### config.mk
export PLATFORM = ihp-sg13g2
export DESIGN_NAME = bist_lfsr
export DESIGN_NICKNAME = d
export VERILOG_FILES = /design/src/rtl/bist_pkg.sv /design/src/rtl/bist_lfsr.sv
export SDC_FILE = /design/constraint.sdc
export NUM_CORES = 1
export LEC_CHECK = 0
export BUFFER_PORTS_ARGS = -buffer_cell sg13g2_buf_2
export CORE_ASPECT_RATIO = 1.25
export CORE_UTILIZATION = 39
export CTS_CLUSTER_SIZE = 5
export DETAILED_ROUTE_END_ITERATION = 16
export SLEW_MARGIN = 30
export SYNTH_ARGS = -nofsm -noshare
export SYNTH_HDL_FRONTEND = slang
export SYNTH_SLANG_ARGS = --single-unit
export TNS_END_PERCENT = 20
### constraint.sdc
create_clock -name clk -period 1.8 [get_ports clk]
set_input_delay 0.09 -clock clk [delete_from_list [all_inputs] [get_ports clk]]
set_output_delay 0.09 -clock clk [all_outputs]
set_load 0.05 [all_outputs]
### src/rtl/bist_pkg.sv
// rtl/bist_pkg.sv - shared types, LFSR and address helpers for the RAM BIST checker
//
// Contents:
//   bistState_t        FSM state encoding
//   LFSR_POLY          Galois tap mask for x^32 + x^22 + x^2 + x + 1 (right-shifting form)
//   LFSR_DEFAULT_SEED  reset value, also used in place of a zero seed
//   lfsrNext()         one LFSR step
//   bitReverse()       reverse the low 'width' bits of a word
package bist_pkg;

    typedef enum logic [2:0] {
        ST_IDLE,
        ST_WRITE,
        ST_STALL,
        ST_READ,
        ST_WAIT,
        ST_DONE
    } bistState_t;

    localparam logic [31:0] LFSR_POLY         = 32'h8020_0003;
    localparam logic [31:0] LFSR_DEFAULT_SEED = 32'h0000_0001;

    function automatic logic [31:0] lfsrNext(input logic [31:0] cur);
        return cur[0] ? ((cur >> 1) ^ LFSR_POLY) : (cur >> 1);
    endfunction

    // Reverse all 32 bits, then shift the reversed field down so that only
    // the low 'width' bits of the input end up reversed in the low bits.
    function automatic logic [31:0] bitReverse(input logic [31:0] v, input int width);
        logic [31:0] r;
        r = '0;
        for (int i = 0; i < 32; i++) begin
            r[i] = v[31-i];
        end
        return r >> (32 - width);
    endfunction

endpackage

### src/rtl/bist_lfsr.sv
// rtl/bist_lfsr.sv - 32-bit Galois LFSR with load and advance controls
//
// Ports:
//   clk, rst       clock, synchronous active-high reset (value returns to 1)
//   load           load seedIn (takes priority over advance)
//   advance        step the LFSR once
//   seedIn [31:0]  value to load
//   valueOut[31:0] current LFSR state
module bist_lfsr
    import bist_pkg::*;
(
    input  logic        clk,
    input  logic        rst,
    input  logic        load,
    input  logic        advance,
    input  logic [31:0] seedIn,
    output logic [31:0] valueOut
);

    always_ff @(posedge clk) begin
        if (rst) begin
            valueOut <= LFSR_DEFAULT_SEED;
        end else if (load) begin
            valueOut <= seedIn;
        end else if (advance) begin
            valueOut <= lfsrNext(valueOut);
        end
    end

endmodule

Yosys cells after proc, flatten, opt, wreduce, memory -nomap -nowiden
Cells that the tools add are included.

cells by class
  mux-type cells = 3
  bitwise logic cells = 1
  reduce and logical (&&, ||, !) cells = 1

operators by type and width
  operator            count
  $mux W32            3
  $not A3 Y4          1
  $reduce_bool A2 Y1  1

storage, ports and cells
  register bits = 32
  input port bits = 36
  output and inout bits = 32
  word-level logic and storage cells = 6

Logic depth before layout (Yosys ltp)
Gate-level depths: netlist of run 1.

  word-level depth = 4
  gate-level depth with buffers = 5
  depth with buffers taken out = 3

Worst setup path before layout of run 1
OpenSTA, ideal clock, no wires.

  path type = reg2reg
  start = reg valueOut[0]
  end = reg valueOut[1]
  library setup time = 122 ps
  data arrival time = 653 ps
  required time = 1,678 ps
  path slack = 1,026 ps
  cell stages (with the launch flop) = 4
  path buffers = 0
  period minus slack after synthesis = 774 ps
  cells stage by stage = dfrbpq_1 xnor2_1 and2_1 o21ai_1

on the way
  cells in the longest elaborated chain, start to end = 3

RTL lines
  element                 line             RTL
  from (decl)             bist_lfsr.sv:17  output logic [31:0] valueOut
  from (signal assigned)  bist_lfsr.sv:24  valueOut <= seedIn;
  from (signal assigned)  bist_lfsr.sv:26  valueOut <= lfsrNext(valueOut);
  $mux W32                bist_pkg.sv:24   return cur[0] ? ((cur >> 1) ^ LFSR_POLY) : (cur >> 1);
  $mux W32                bist_lfsr.sv:25  end else if (advance) begin
  $mux W32                bist_lfsr.sv:23  end else if (load) begin

Every way passes these cells. The select of a mux whose other input is x is not followed.
A chain may end at the register's enable or synchronous reset.

Worst setup path in the final report of run 1
  start = in advance
  end = reg valueOut[31]

on the way
  cells in the longest elaborated chain, start to end = 1

RTL lines
  element                              line             RTL
  from (decl)                          bist_lfsr.sv:15  input logic advance,
  $reduce_bool A2 Y1 (no source line)  --

Every way passes these cells.

==> results of run 1 <==
[final timing paths]
kind / from / endpoint / slack [ps] / cells after the start
worst max-delay path: advance / valueOut[31]$_SDFFE_PP0P_ / 1020 / 6
worst min-delay path: seedIn[21] / valueOut[21]$_SDFFE_PP0P_ / 40 / 3
worst max register to register: valueOut[0]$_SDFFE_PP1P_ / valueOut[1]$_SDFFE_PP0P_ / 1130 / 3
worst min register to register: valueOut[21]$_SDFFE_PP0P_ / valueOut[21]$_SDFFE_PP0P_ / 370 / 2
[cell families after synthesis]
family	Yosys count
and+or+nand+nor	94
DFF	32
muxes	29
buffers and inverters	15
AOI/OAI and AO/OA	7
xor gates and xnor gates	2
other	1
[per-layer routing]
metal / wire length, µm / part of all wire [%]
Metal5: 0 / 0
Metal2: 3830 / 59
Metal3: 2660 / 41
Metal4: 56 / 0.86
[cell usage after synthesis (all sizes together)]
master	instances	share of area, %
a21o	1	0.36
a21oi	1	0.41
and2	2	0.51
buf	14	8.2
dfrbpq	32	44
inv	1	0.15
mux2	29	15
nand3	3	0.76
nor2	30	8.5
nor2b	30	7.6
nor3	29	12
o21ai	5	1.3
tiehi	1	0.20
xnor2	2	0.81
[layout by cell type, fill, tap and decap left out]
master    Yosys  final
nor2b_1      30     30
buf_4         2      9
buf_2         5     68
nor2_1        6      6
tiehi         1     32
and2_1        2      2
mux2_1       24     24
nor2_2       24     24
nor3_2       24     24
nor3_1        5      5
a21oi_2       1      1
o21ai_1       5      5
a21o_1        1      1
xnor2_1       2      2
dfrbpq_1     32     32
inv_1         1      1
nand3_1       3      3
buf_1         2     19
mux2_2        5      5
[power by group]
| part | switching (mW) | internal, mW |
|---|---|---|
| Clock | 0.165 | 0.182 |
| Combinational | 0.184 | 0.134 |
| Sequential | 0.0249 | 1.01 |
[per-stage QoR]
step	setup slack (ps)	instances	hold WS (ps)	total power, mW
4_1_cts	1010	293	24.2	1.73
5_1_grt	956	293	22.1	1.78
3_3_place_gp	793	284	272	1.37
3_5_place_dp	776	284	272	1.37
2_1_floorplan	1030	211	193	1.30
6_report	1020	293	38.9	1.71
[layout make-up]
type | count | area [µm²] | area share [%]
inverter | 1 | 5.44 | 0.124
sequential | 32 | 1570 | 35.7
tie | 32 | 232 | 5.29
timing repair buffer | 87 | 755 | 17.2
clock buffer | 9 | 131 | 2.98
multi-input combinational | 132 | 1700 | 38.7
[worst max-delay path: stages]
cell and delay (ps):
buf_2 90, buf_1 160, buf_1 210, mux2_2 220, nor2_1 70, nor3_1 40
==> results.yml, run 1 <==
timing:
  clock_skew_ps: 2.76
  relSlewSlack_pct: 89.3
  drv_fanout: 0
  tns_ps: 0
  fmax_ghz: 1.29
  tightest_slew_ps: 268
  setup_violations: 0
  hold_viol: 0
  period_needed_ps: 776
  rsz0062_at_grt: "no"
  finalCritPeriodShare_pct: 43.1
  final-max-slew-violation-count: 0
route:
  drc: 0
  vias: 1459
  drt_iter0_drc: 89
  routed_via_density: 4.98
  drt_wl_total_um: 6550
  drtAntennaViolNets: 0
  wl_per_cell_um: 22.3
  dr.pass1.iters: 5
logic_synthesis:
  seq_area_frac_synth_pct: 43.9
  synth_compound_area_share_pct: 2.03
  synth_warnings: 1
  synth_cell_type_count: 21
  synthCells: 180
  syn_avg_cell_area_um2: 19.8
  synth-simple-area-share_pct: 29.7
  synth_xor_area_share_pct: 0.813
  synth_comb_area_leader: "simple AND/OR/NAND/NOR gates"
  syn_area_mm2: 0.00357
  muxShareOfSynthArea_pct: 15.0
  synth-seq-cells: 32
layout:
  largest_reg_flops: 32
  fin_area_mm2: 0.00439
  top_regs: "valueOut: 32 flops"
  syn_to_final_growth_pct: 22.9
  largest_register: "valueOut"
  nets: 331
  fill_cells: 535
  diodes: 0
  layout-drive-gt1-share_pct: 44.7
  final_core_util_pct: 50.6
die:
  io_pins: 68
  coreArea_mm2: 0.00867
  tap_cells: 0
  die_area_mm2: 0.0171
  num_rows: 27
  die_x_um: 121
  start_util_pct: 41.2
  die_height_um: 142
global_route:
  grt-ovfl-total: 0
  grt_pass1_vias: 1635
  grt_util_metal4_pct: 0
  grt_max_degree: 9
  grt_use_metal3_pct: 8.30
  gr-usage-all-layers_pct: 5.63
  top_usage_layer: "Metal2"
  antenna_found_initial: 0
  grt_pass1_wl_um: 10300
  metal2_usage_pct: 15.0
setup_path:
  critical_path_class: "input pin to register"
  crit_fanout: 8
  cp-start-kind: "input pin"
  cp.required_ps: 1910
  critPathArrivalTime_ps: 880
  cp-end-kind: "register"
placement:
  place.gp.congestion: 0.491
  portBuffers: 67
  placed_area_mm2: 0.00426
  hpwl_um: 5280
clock_tree:
  cts_sinks: 32
  cts.clk_slew.worst_paths_ps: 40
  cts_buffer_depth: 2
  cts_tree: "done"
  ctsHoldBuffers: 0
  cts_setup_buffers: 0
  cts-buffers-inserted: 9
  post_cts_resized: 0
  cts.htree.levels: 3
  worstSkewPairLatency_ps: 220
  root_buffer: "buf_4"
power:
  peakVddDrop_uv: 1890
  p_leak_nw: 286
  power_density_mw_per_mm2: 389
job:
  cap_violations: 0
min_path:
  min_path_type: "input pin to register"
status:
  outcome: "finished clean"
Note: power is estimated with default switching activity, not from simulation.
==> run 2, diff against run 1 <==
- ABC_AREA: unset -> 1
- clock period: 1.8 -> 0.8 ns (I/O delays scaled with it)
==> run 2 against run 1 <==
  * Via count grew 9.5%
  * Power grew 120%
  * Highest routed layer unchanged
  * Largest power group unchanged
  * Critical path type is now register to output port
  * Core utilization grew 0.77 points
==> results.yml, run 2 <==
logic_synthesis:
  ys.flop_type: "dfrbpq_1"
  syn_area_mm2: 0.00361
  synth_cell_type_count: 17
  seq_area_frac_synth_pct: 43.4
  yosysTopAreaCellShare_pct: 43.4
  synthTopCellsByArea: "dfrbpq_1 43%, nand2_1 15%, nand2_2 14%"
  synth_commonest_cells: "77 x nand2_1, 47 x nand2_2, 32 x dfrbpq_1"
  synth_xor_area_share_pct: 1.21
  synth_compound_area_share_pct: 0.754
  synth_most_common_cell: "nand2_1"
  synth_comb_area_leader: "simple AND/OR/NAND/NOR gates"
  synth-simple-area-share_pct: 49.4
  synth-seq-cells: 32
  muxShareOfSynthArea_pct: 0
  synth_warnings: 1
  synthCells: 244
  synth_top_area_cell: "dfrbpq_1"
  syn_avg_cell_area_um2: 14.8
placement:
  portBuffers: 67
  place_ws_ps: -19.1
  place.gp.congestion: 0.477
  placed_area_mm2: 0.00451
  hpwl_um: 5720
timing:
  hold_viol: 0
  fmax_ghz: 1.39
  rsz0062_at_grt: "no"
  relSlewSlack_pct: 93.1
  fin_ws_ps: 79.6
  clock_skew_ps: 2.09
  tightest_slew_ps: 172
  final-max-slew-violation-count: 0
  drv_fanout: 0
  finalCritPeriodShare_pct: 90.1
  setup_violations: 0
  period_needed_ps: 720
min_path:
  min_path_type: "input pin to register"
  min_path_cells: 2
power:
  switching_share_pct: 21.3
  p_leak_nw: 294
  peakVddDrop_uv: 6300
  p_int_mw: 2.91
  p_seq_share_pct: 62.7
  clkPwrFrac_pct: 20.7
  power_mw: 3.70
  power_switching_mw: 0.790
  p_comb_share_pct: 16.6
  power_density_mw_per_mm2: 797
layout:
  diodes: 0
  syn_to_final_growth_pct: 28.7
  top_regs: "valueOut: 32 flops"
  largest_reg_flops: 32
  mostFrequentLayoutCells: "77 x nand2_1, 74 x buf_2, 47 x nand2_2"
  final_common_cell: "nand2_1"
  nets: 397
  layout-drive-gt1-share_pct: 51.3
  largest_register: "valueOut"
  fill_cells: 575
  fin_area_mm2: 0.00464
setup_path:
  r2r_end: "valueOut[21]$_SDFFE_PP0P_"
  crit_start: "valueOut[0]$_SDFFE_PP1P_"
  timing.rr.start: "valueOut[0]$_SDFFE_PP1P_"
  cp-end-kind: "output port"
  r2r_slack_ps: 120
  cp_top_family: "flip-flops"
  critical_path_class: "register to output port"
  cp_num_cells: 1
  crit_path_max_incr_delay_ps: 270
  critPathArrivalTime_ps: 680
  path_cells: "buf_2"
  crit_end: "valueOut[0]"
  cp.required_ps: 760
  cp-start-kind: "register"
  worstRegToRegCells: 4
  crit_path_top_delay_cell: "dfrbpq_1"
  crit_fanout: 6
  path_buf_inv: 1
global_route:
  grt_pass1_wl_um: 10900
  grt_max_degree: 9
  antenna_found_initial: 0
  grt-ovfl-total: 0
  gr-usage-all-layers_pct: 5.86
  grt_pass1_vias: 1688
clock_tree:
  cts.htree.levels: 3
  cts.clk_slew.worst_paths_ps: 40
  root_buffer: "buf_4"
  cts-buffers-inserted: 9
  cts_setup_buffers: 0
  cts_tree: "done"
  worstSkewPairLatency_ps: 220
  post_cts_resized: 0
  cts_buffer_depth: 2
  cts_sinks: 32
  ctsHoldBuffers: 0
die:
  num_rows: 28
  coreArea_mm2: 0.00904
  start_util_pct: 39.9
  die_area_mm2: 0.0173
  die_height_um: 143
  tap_cells: 0
  io_pins: 68
  die_x_um: 121
route:
  routed_via_density: 4.45
  vias: 1598
  dr.pass1.iters: 4
  drt_wl_total_um: 6910
  drt_iter0_drc: 48
  drc: 0
  drtAntennaViolNets: 0
  wl_per_cell_um: 19.3
job:
  cap_violations: 0
status:
  outcome: "finished clean"
run 2: cell types whose count changed in the layout (fill, tap and decap cells not counted), sizes merged, moves of 2 or more:
| cell | before | now |
|---|---|---|
| nand3 | 3 | 1 |
| inv | 1 | 3 |
| nand2 | 0 | 124 |
| a21oi | 1 | 3 |
| nor3 | 29 | 0 |
| mux2 | 29 | 0 |
| nand2b | 0 | 2 |
| o21ai | 5 | 0 |
| and2 | 2 | 0 |
run 2: kinds of logic after synthesis:
kind of cell	after synthesis
flops	32
other cells	1
simple gates	189
buf+inv	16
xor+xnor	3
compound gates	3
run 2: cell type report:
class                   count  area, µm²  area share, %
clock buffers               9        131           2.81
inverters                   3       16.3          0.352
multi-input cells         195       1850           39.9
flip-flops and latches     32       1570           33.7
tie cells                  32        232           5.00
repair buffers             88        846           18.2
run 2: power groups by stage:
stage	Combinational [mW]	Clock, mW	Sequential (mW)
finish	0.615	0.765	2.32
global route	0.670	0.872	2.33
CTS	0.623	0.798	2.33
detailed placement	0.622	0	2.35
global placement	0.615	0	2.35
floorplan	0.277	0	2.48
run 2: worst min path at each step:
stage | end | slack (ps) | from
finish | valueOut[3]$_SDFFE_PP0P_ | 30 | rst
global route | valueOut[12]$_SDFFE_PP0P_ | 7 | rst
CTS | valueOut[12]$_SDFFE_PP0P_ | 20 | rst
detailed placement | valueOut[12]$_SDFFE_PP0P_ | 250 | rst
global placement | valueOut[12]$_SDFFE_PP0P_ | 260 | rst
floorplan | valueOut[1]$_SDFFE_PP0P_ | 160 | rst
run 2: metal layers:
| metal | global-route usage, % | routed length (µm) | part of all wire (%) |
|---|---|---|---|
| Metal4 | 0 | 20 | 0.29 |
| Metal3 | 8.45 | 2780 | 40 |
| Metal5 | 0 | 0 | 0 |
| Metal2 | 15.8 | 4110 | 59 |
run 2: through the flow:
| step | hold WS (ps) | util [%] | instances | setup TNS [ps] |
|---|---|---|---|---|
| 6_report | 25.2 | 51.4 | 359 | 0 |
| 5_1_grt | 6.62 | 51.4 | 359 | 0 |
| 4_1_cts | 20.0 | 51.4 | 359 | 0 |
| 3_5_place_dp | 255 | 49.9 | 350 | -85.3 |
| 3_3_place_gp | 259 | 49.9 | 350 | -71.6 |
| 2_1_floorplan | 159 | - | 275 | 0 |
==> run 3, diff against run 2 <==
- ABC_AREA: 1 -> unset
- CORE_MARGIN: unset -> 22
==> run 3 against run 2 <==
  * Register-to-register slack gained 30 ps
  * Core utilization grew 0.42 points
  * Global-route usage shrank 0.65 points
  * Design area grew 0.82%
  * Largest cell class unchanged
  * Largest power group unchanged
==> results.yml, run 3 (synthesis results as in run 1) <==
status:
  outcome: "finished clean"
setup_path:
  worstRegToRegCells: 3
  critical_path_class: "register to output port"
  crit_path_top_delay_cell: "dfrbpq_1"
  timing.rr.start: "valueOut[0]$_SDFFE_PP1P_"
  cp_num_cells: 1
  cp-start-kind: "register"
  crit_start: "valueOut[0]$_SDFFE_PP1P_"
  critPathArrivalTime_ps: 650
  cp_top_family: "flip-flops"
  cp-end-kind: "output port"
  path_cells: "buf_2"
  crit_fanout: 6
  crit_path_max_incr_delay_ps: 240
  cp.required_ps: 760
  path_buf_inv: 1
power:
  peakVddDrop_uv: 11100
  power_switching_mw: 0.849
  p_int_mw: 3.05
  clkPwrFrac_pct: 20.1
  p_comb_share_pct: 19.8
  p_seq_share_pct: 60.1
  power_density_mw_per_mm2: 832
  p_leak_nw: 298
  switching_share_pct: 21.8
layout:
  multi_input_area_mm2: 0.00170
  regArea_mm2: 0.00157
  final_common_cell: "buf_2"
  largest_register: "valueOut"
  final_cells: 310
  diodes: 0
  mostFrequentLayoutCells: "73 x buf_2, 32 x dfrbpq_1, 32 x tiehi"
  fill_cells: 550
  largest_reg_flops: 32
  layout-drive-gt1-share_pct: 45.5
  top_regs: "valueOut: 32 flops"
  syn_to_final_growth_pct: 31.1
  nets: 348
placement:
  dp_cells: 289
  hpwl_um: 5640
  place.gp.congestion: 0.487
  portBuffers: 67
min_path:
  min_from: "rst"
  min_path_type: "input pin to register"
  min_path_cells: 2
die:
  num_rows: 28
  tap_cells: 0
  start_util_pct: 39.5
  die_x_um: 130
  coreArea_mm2: 0.00904
  die_height_um: 151
  die_area_mm2: 0.0196
  io_pins: 68
route:
  drtAntennaViolNets: 0
  dr.pass1.iters: 4
  drt_iter0_drc: 77
  wl_per_cell_um: 22.8
  drc: 0
  vias: 1436
  drt_wl_total_um: 7080
  routed_via_density: 4.63
timing:
  finalCritPeriodShare_pct: 85.8
  hold_viol: 0
  clock_skew_ps: 4.16
  period_needed_ps: 687
  tns_ps: 0
  tightest_slew_ps: 188
  rsz0062_at_grt: "no"
  drv_fanout: 0
  relSlewSlack_pct: 92.5
  setup_violations: 0
  final-max-slew-violation-count: 0
  fmax_ghz: 1.46
clock_tree:
  post_cts_resized: 0
  cts-buffers-inserted: 9
  cts_setup_buffers: 0
  cts.clk_slew.worst_paths_ps: 40
  cts.htree.levels: 3
  cts_tree: "done"
  cts_sinks: 32
  cts_buffer_depth: 2
  worstSkewPairLatency_ps: 220
  root_buffer: "buf_4"
  ctsHoldBuffers: 7
global_route:
  grt-ovfl-total: 0
  gr-usage-all-layers_pct: 5.20
  grt_max_degree: 9
  grt_pass1_vias: 1551
  antenna_found_initial: 0
  grt_pass1_wl_um: 10500
job:
  cap_violations: 0
-- run 3: cell count changes in the layout (fill, tap and decap cells not counted), sizes merged, moves of 2 or more --
cell / before / now
nand2: 124 / 0
mux2: 0 / 29
nor3: 0 / 29
dlygate4sd3: 0 / 12
o21ai: 0 / 5
buf: 97 / 101
a21oi: 3 / 1
and2: 0 / 2
inv: 3 / 1
nand2b: 2 / 0
nand3: 1 / 3
-- run 3: through the flow --
step                      area (µm²)  power, mW  util, %  hold WS, ps  setup slack (ps)
after CTS                       4600       3.92     50.9         3.07              90.1
after floorplan                 3800       2.92        -          143              25.7
after detailed placement        4360       3.11     48.2          234              56.2
after global routing            4680       4.07     51.8         1.31              45.2
after global placement          4360       3.10     48.2          220              56.1
final                           4680       3.89     51.8         10.6               113
-- run 3: power by group through the flow --
stage	Combinational (mW)	Clock, mW	Sequential, mW
2_1_floorplan	0.384	0	2.53
3_3_place_gp	0.740	0	2.36
3_5_place_dp	0.742	0	2.37
4_1_cts	0.766	0.815	2.34
5_1_grt	0.826	0.892	2.35
6_report	0.772	0.781	2.34
-- run 3: final cells by class --
cell class | instances | area share [%]
Sequential cell | 32 | 33.5
Multi-Input combinational cell | 132 | 36.2
Inverter | 1 | 0.116
Tie cell | 32 | 4.96
Clock buffer | 9 | 2.79
Timing Repair Buffer | 104 | 22.4
-- run 3: worst paths after layout --
check,to,slack (ps)
worst min register to register,valueOut[21]$_SDFFE_PP0P_,390
worst max register to register,valueOut[21]$_SDFFE_PP0P_,150
worst min-delay path,valueOut[24]$_SDFFE_PP0P_,10
worst max-delay path,valueOut[0],110
-- run 3: routing by layer --
layer	global-route usage [%]	wire, µm	vias up	share of wire [%]
Metal1	-	-	862	-
Metal4	0	26	0	0.37
Metal2	15.3	4580	566	65
Metal3	6.58	2470	8	35
Metal5	0	0	-	0
